===== src/rtl/tt_um_array_divider_hhrb98.sv =====
// Sequential restoring divider: 8-bit dividend / 4-bit divisor, one quotient bit per enabled cycle.
// Optional macro DIV_REMAINDER_READ_EN adds a remainder register readable via uio_in[5].
module tt_um_array_divider_hhrb98 (
    input  logic       clk,
    input  logic       rst_n,
    input  logic       ena,
    input  logic [7:0] ui_in,
    input  logic [7:0] uio_in,
    output logic [7:0] uo_out,
    output logic [7:0] uio_out,
    output logic [7:0] uio_oe
);

    localparam logic [1:0] StIdle = 2'd0;
    localparam logic [1:0] StRun  = 2'd1;
    localparam logic [1:0] StDone = 2'd2;

    logic [1:0] state_q;
    logic [2:0] step_q;
    logic [7:0] work_q;     // dividend bits shift out the top, quotient bits shift in the bottom
    logic [3:0] divisor_q;
    logic [3:0] part_q;
    logic [7:0] quot_q;
    logic       dbz_q;

    logic       start;
    logic [3:0] divisor_in;
    assign start      = uio_in[4];
    assign divisor_in = uio_in[3:0];

    // One restoring step; partial remainder stays below the divisor, so 4 bits suffice after it.
    logic [4:0] trial;
    logic [4:0] diff;
    logic       fits;
    logic [3:0] part_nxt;
    logic [7:0] work_nxt;

    always_comb begin
        trial    = {part_q, work_q[7]};
        diff     = trial - {1'b0, divisor_q};
        fits     = trial >= {1'b0, divisor_q};
        part_nxt = fits ? diff[3:0] : trial[3:0];
        work_nxt = {work_q[6:0], fits};
    end

`ifdef DIV_REMAINDER_READ_EN
    logic [3:0] rem_q;

    always_ff @(posedge clk or negedge rst_n) begin
        if (!rst_n) begin
            rem_q <= 4'h0;
        end else if (ena) begin
            if (state_q == StIdle && start) begin
                if (divisor_in == 4'h0) rem_q <= 4'h0;
            end else if (state_q == StRun && step_q == 3'd7) begin
                rem_q <= part_nxt;
            end
        end
    end

    assign uo_out = uio_in[5] ? {4'b0000, rem_q} : quot_q;

    logic unused_in;
    assign unused_in = ^uio_in[7:6];
`else
    assign uo_out = quot_q;

    logic unused_in;
    assign unused_in = ^uio_in[7:5];
`endif

    always_ff @(posedge clk or negedge rst_n) begin
        if (!rst_n) begin
            state_q   <= StIdle;
            step_q    <= 3'd0;
            work_q    <= 8'h00;
            divisor_q <= 4'h0;
            part_q    <= 4'h0;
            quot_q    <= 8'h00;
            dbz_q     <= 1'b0;
        end else if (ena) begin
            case (state_q)
                StIdle: begin
                    if (start) begin
                        work_q    <= ui_in;
                        divisor_q <= divisor_in;
                        part_q    <= 4'h0;
                        step_q    <= 3'd0;
                        if (divisor_in == 4'h0) begin
                            state_q <= StDone;
                            quot_q  <= 8'hFF;
                            dbz_q   <= 1'b1;
                        end else begin
                            state_q <= StRun;
                        end
                    end
                end
                StRun: begin
                    work_q <= work_nxt;
                    part_q <= part_nxt;
                    step_q <= step_q + 3'd1;
                    if (step_q == 3'd7) begin
                        state_q <= StDone;
                        quot_q  <= work_nxt;
                        dbz_q   <= 1'b0;
                    end
                end
                StDone: begin
                    if (!start) state_q <= StIdle;
                end
                default: state_q <= StIdle;
            endcase
        end
    end

    assign uio_out = {dbz_q, state_q == StDone, state_q == StRun, 5'b00000};
    assign uio_oe  = 8'hE0;

endmodule


===== config.mk =====
export PLATFORM = asap7
export DESIGN_NAME = tt_um_array_divider_hhrb98
export DESIGN_NICKNAME = d
export VERILOG_FILES = /design/src/rtl/tt_um_array_divider_hhrb98.sv
export SDC_FILE = /design/constraint.sdc
export NUM_CORES = 1
export LEC_CHECK = 0
export BUFFER_PORTS_ARGS = -buffer_cell BUFx2_ASAP7_75t_R
export CORE_ASPECT_RATIO = 2
export CORE_MARGIN = 1
export CORE_UTILIZATION = 55
export CORNER = BC
export DETAILED_ROUTE_END_ITERATION = 8
export GPL_ROUTABILITY_DRIVEN = 0
export PLACE_DENSITY = 0.81
export SYNTH_ARGS = -nofsm -noshare
export SYNTH_HDL_FRONTEND = slang
export SYNTH_SLANG_ARGS = --single-unit
export TNS_END_PERCENT = 5

===== constraint.sdc =====
# times in ps, capacitances in fF
create_clock -name clk -period 260 [get_ports clk]
set_input_delay 0 -clock clk [delete_from_list [all_inputs] [get_ports clk]]
set_output_delay 0 -clock clk [all_outputs]
set_load 1 [all_outputs]

; ---- Word-level counts from Yosys, hierarchy flattened
; Index checks and enable logic that the tools add are counted.
[word_totals]
in_bits = 19
register_bits = 30
[classes]
n_mux = 20
eq_ne = 7
reduce_logical = 7
n_lt_le_gt_ge = 1
n_addsub = 2
[op_table]
columns = operator, n
row1 = 8-bit two-way mux, 4
row2 = 8-bit one-hot mux with 2 select lines, 2
row3 = 2-bit two-way mux, 4
row4 = 4-bit two-way mux, 2
row5 = 4-bit one-hot mux with 2 select lines, 1
row6 = "2-bit inequality test, second input constant", 3
row7 = 2-bit one-hot mux with 3 select lines, 1
row8 = 3-bit one-hot mux with 2 select lines, 1
row9 = 3-bit AND reduction, 2
row10 = 5-bit by 4-bit greater-or-equal comparator with 1-bit output, 1
row11 = 5-bit AND reduction, 1
row12 = 4-bit logical NOT, 1
row13 = 4-bit AND reduction, 1
row14 = 4-bit subtractor, 1
row15 = "3-bit by 1-bit adder with 3-bit output, second input constant", 1
row16 = "3-bit == test, second input constant", 1
row17 = 1-bit two-way mux, 3
row18 = 3-bit two-way mux, 1
row19 = "2-bit by 1-bit == test with 1-bit output, second input constant", 1
row20 = "2-bit == test, second input constant", 1
row21 = 2-bit logical NOT, 1
row22 = "2-bit by 1-bit inequality test with 1-bit output, second input constant", 1
row23 = 1-bit one-hot mux with 2 select lines, 1
row24 = 2-bit nonzero test, 1

; ---- Depth between registers and ports, before layout
[depth]
word_depth = 4
mapped_depth = 8
ltp_nobuf = 7

; ---- Worst setup path after synthesis
; No wires, ideal clock.
[synth_path]
path_kind = flip-flop to flip-flop
startpoint = register divisor_q[1]
endpoint = register part_q[0]
arrival_time_ps = 184.7
setup_slack_ps = 69.5
synth_period_minus_slack_ps = 190.5
n_path_buf = 1
required_time_ps = 254.2
stages_incl_launch_ff = 8
setup_ps = 5.8
cell_sequence = DFFASRHQNx1 INVx1 OA211x2 OA211x2 OR2x2 BUFx6f OR3x1 AO32x1
[synth_between]
elab_chain_cells = 3
[synth_lines]
columns = item, line_no
row1 = from (decl), 21  ; logic [3:0] divisor_q;
row2 = from (signal assigned), 86  ; divisor_q <= divisor_in;
row3 = 5-bit by 4-bit greater-or-equal comparator with 1-bit output, 41  ; fits = trial >= {1'b0, divisor_q};
row4 = 4-bit two-way mux, 42  ; part_nxt = fits ? diff[3:0] : trial[3:0];
row5 = 4-bit one-hot mux with 2 select lines, 82  ; case (state_q)
row6 = to (signal assigned), 100  ; part_q <= part_nxt;
row7 = to (decl), 22  ; logic [3:0] part_q;
; No other way between the ends.
; A chain may end at the register's enable or synchronous reset.

; ---- Worst setup path after layout
[layout_path]
startpoint = register state_q[0]
endpoint = register quot_q[2] (netlist: uo_out[2])
[layout_between]
elab_chain_cells = 3
[layout_lines]
columns = item, line_no
row1 = from (decl), 18  ; logic [1:0] state_q;
row2 = from (signal assigned), 74  ; state_q <= StIdle;
row3 = from (signal assigned), 90  ; state_q <= StDone;
row4 = from (signal assigned), 94  ; state_q <= StRun;
row5 = 2-bit by 1-bit == test with 1-bit output / 2-bit logical NOT (equally long branches), 82
row6 = 2-bit by 1-bit inequality test with 1-bit output (no line) (tied with other cells), --
row7 = 5-bit AND reduction (no line), --
row8 = to (signal assigned), 104  ; quot_q <= work_nxt;
row9 = to (decl), 23  ; logic [7:0] quot_q;
; Parallel ways exist; a longest one is shown, timed or not.

==> impl_results.md <==
- Ports: 43
- Min Clock Period, post-route: 211.3 ps
- Drt first pass iters: 4
- First DRT Iteration DRCs: 31
- Clock Latency Late Sink: 38 ps
- Synth Register Bits: 30
- Maximum buffer depth of the clock tree: 2
- Die H: 11.56 um
- Largest net degree at the start of global routing: 31
- WP data required: 284 ps
- # resized after CTS: 0
- Final Setup Violations: 0
- Crit-path cells: INVx1, NAND2x1, INVx2, AOI21x1, NAND2x1, BUFx3, OA21x2
- Sequential element share of the synthesized area: 45.24%
- Ant. Diodes: 0
- Peak VDD IR: 8.684 mV
- Clk slew on worst S/H paths: 21 ps
- Post-Syn Area: 25.14 um2
- Final Cycle Share: 81.27%
- Die area: 78.38 um2
- Residual DRC: 0
- Antenna Nets Post-Route: 0
- Outcome: finished clean
- Min-Delay Path Class: in2reg
- Most frequent cells in the layout: BUFx2, TIEHIx1, DFFASRHQNx1, INVx1, AOI21x1
- Max_slew headroom: 68.65%
- Root buffer cell: BUFx2
- Share of the synthesized area in the top cell type: 45.24%
- Crit path largest cell delay: 64 ps
- Post-DR vias/cell: 5.400
- Vias in the first global route: 1,753
- FP Rows: 35
- Clock skew: 3.279 ps
- Max Fclk: 4732 MHz
- H-tree levels: 2
- First-pass GRT wire length: 778 um
- Post-layout nets: 285
- WL M2: 136 um
- LEAKAGE: 15.03 nW
- Worst-Margin Slew: 100.3 ps
- Post-synthesis cell count: 183
- Post-DP HPWL: 342.9 um
- R2R Path End: uo_out[2]
- Fin. max-slew vios: 0
- Core Area: 44.91 um2
- Crit path arrival time: 236 ps
- CTS buffer count: 5
- PwrDens: 30,820 nW/um2
- Register area: 11.37 um2
- RSZ-0062 raised after global routing: no
- CP Launch Type: register
- Commonest non-fill, non-tap cell in the layout: BUFx2
- Share of layout cells above drive strength 1: 32.83%
- Avg Cell Area, Syn: 0.1374 um2
- WL/cell: 1.421 um
- Critical path's most frequent cell: NAND2x1
- Count of distinct cell types in the synthesized netlist: 29
- Input/output buffers: 26
- Reg-to-reg startpoint: state_q[0]
- DR WL M4: 43 um
- Multi-input logic area: 10.77 um2
- Clock sinks: 30
- Starting Density: 55.97%
- Gr usage total: 8.087%
- Layout area overhead: 27.32%
- Via count: 1,809
- WHS: 1.575 ps
- Fill cells: 244
- Max-cap violations: 0
- Final setup TNS: 0 ps
- CP Capture Point: uo_out[2]
- Slowest cell on the critical path: DFFASRHQNx1
- Synth top area cells: DFFASRHQNx1, AOI21x1, BUFx2, NAND2x1, OA211x2
- Leading area contributor after synthesis: DFFASRHQNx1
- CTS tree: done
- CP Capture Type: register
- Worst Reg-to-Reg Cells: 7
- Overflow after GRT: 0
- Synth Warn #: 1
- Setup crit start: state_q[0]
- Hold violation total from the final report: 0
- Post-Route WL: 476 um
- Reg2Reg Setup Slack: 49 ps
- M3 WL: 268 um
- Die width: 6.780 um
- Crit-path max FO: 13
- WS Path Type: reg2reg
[state kept, by name, summed over array words and instances, names as in the netlist]
signal	cells
uo_out	8
work_q	8
divisor_q	4
part_q	4
step_q	3
state_q	2
dbz_q	1
[power by group]
group	internal (mW)	total (mW)	switching, mW
logic	0.246	0.496	0.250
clock network	0.0451	0.105	0.0600
registers	0.286	0.385	0.0992
[worst min-delay path by stage]
stage               startpoint          to  cells after the start
floorplan                rst_n       dbz_q                      0
global placement           ena  state_q[0]                      2
detailed placement         ena  state_q[0]                      2
CTS                   ui_in[4]   work_q[4]                      5
global route          ui_in[4]   work_q[4]                      5
finish                ui_in[4]   work_q[4]                      5
[what timing repair did]
action / 4_1_cts / 5_1_grt
setup buffers: 0 / 0
hold buffers: 27 / 1
hold endpoints to repair: 44 / 1
[through the flow]
stage	setup slack [ps]	cell area, um2	utilization (%)	std cells	power, mW
floorplan	69.52	26.93	-	224	0.8113
global placement	55.35	29.35	65.36	300	0.8515
detailed placement	53.62	29.35	65.36	300	0.8605
CTS	50.42	31.93	71.10	334	0.9861
global route	43.70	32.00	71.27	335	1.021
finish	48.69	32.00	71.27	335	0.9863
[per-layer routing]
layer / share of wire [%] / track usage [%] / vias to the layer above
M3: 56 / 17.95 / 103
M6: 0 / 0 / 0
M5: 5.7 / 3.896 / 0
M7: 0 / 0 / -
M4: 9.0 / 3.316 / 27
M1: - / - / 715
M2: 29 / 13.98 / 964
[cell usage after synthesis]
| cell | n |
|---|---|
| DFFASRHQNx1 | 30 |
| INVx1 | 25 |
| BUFx2 | 20 |
| AOI21x1 | 16 |
| NAND2x1 | 15 |
| AO21x1 | 11 |
| AND3x1 | 10 |
| OA211x2 | 10 |
| NOR2x1 | 5 |
| OAI21x1 | 5 |
| OR3x1 | 5 |
| AO32x1 | 4 |
| OA21x2 | 4 |
| AND2x2 | 2 |
| AO22x1 | 2 |
| AOI22x1 | 2 |
| INVx2 | 2 |
| OR4x1 | 2 |
| XNOR2x2 | 2 |
| XOR2x2 | 2 |
| AND2x4 | 1 |
| AND4x1 | 1 |
| AO221x1 | 1 |
| BUFx3 | 1 |
| BUFx6f | 1 |
| FAx1 | 1 |
| OR2x2 | 1 |
| TIEHIx1 | 1 |
| TIELOx1 | 1 |
[cell families (layout without fill, tap and decap cells)]
family / Yosys count / after routing / share of synthesized area [%]
fa+ha+maj: 1 / 1 / 0.8121
flops: 30 / 30 / 45.24
simple gates: 42 / 42 / 15.02
buf+inv: 49 / 90 / 11.54
xor+xnor: 4 / 4 / 2.552
compound gates: 55 / 55 / 24.48
other cells: 2 / 43 / 0.3480
[worst max-delay path, delay by kind of cell, from the launching register on]
family	cells	cell delay [ps]
buffers and inverters	3	65
DFF	1	64
and+or+nand+nor	2	24
AOI/OAI and AO/OA	2	44
[area by class of cell]
class / instances / share of cell area, %
sequential: 30 / 35.54
clock inverter: 1 / 0.2278
timing repair buffer: 56 / 12.85
multi-input combinational: 102 / 33.67
tie: 43 / 5.877
tap: 70 / 6.378
inverter: 27 / 3.781
clock buffer: 6 / 1.686
No activity file was read; power rests on OpenSTA's default activity.
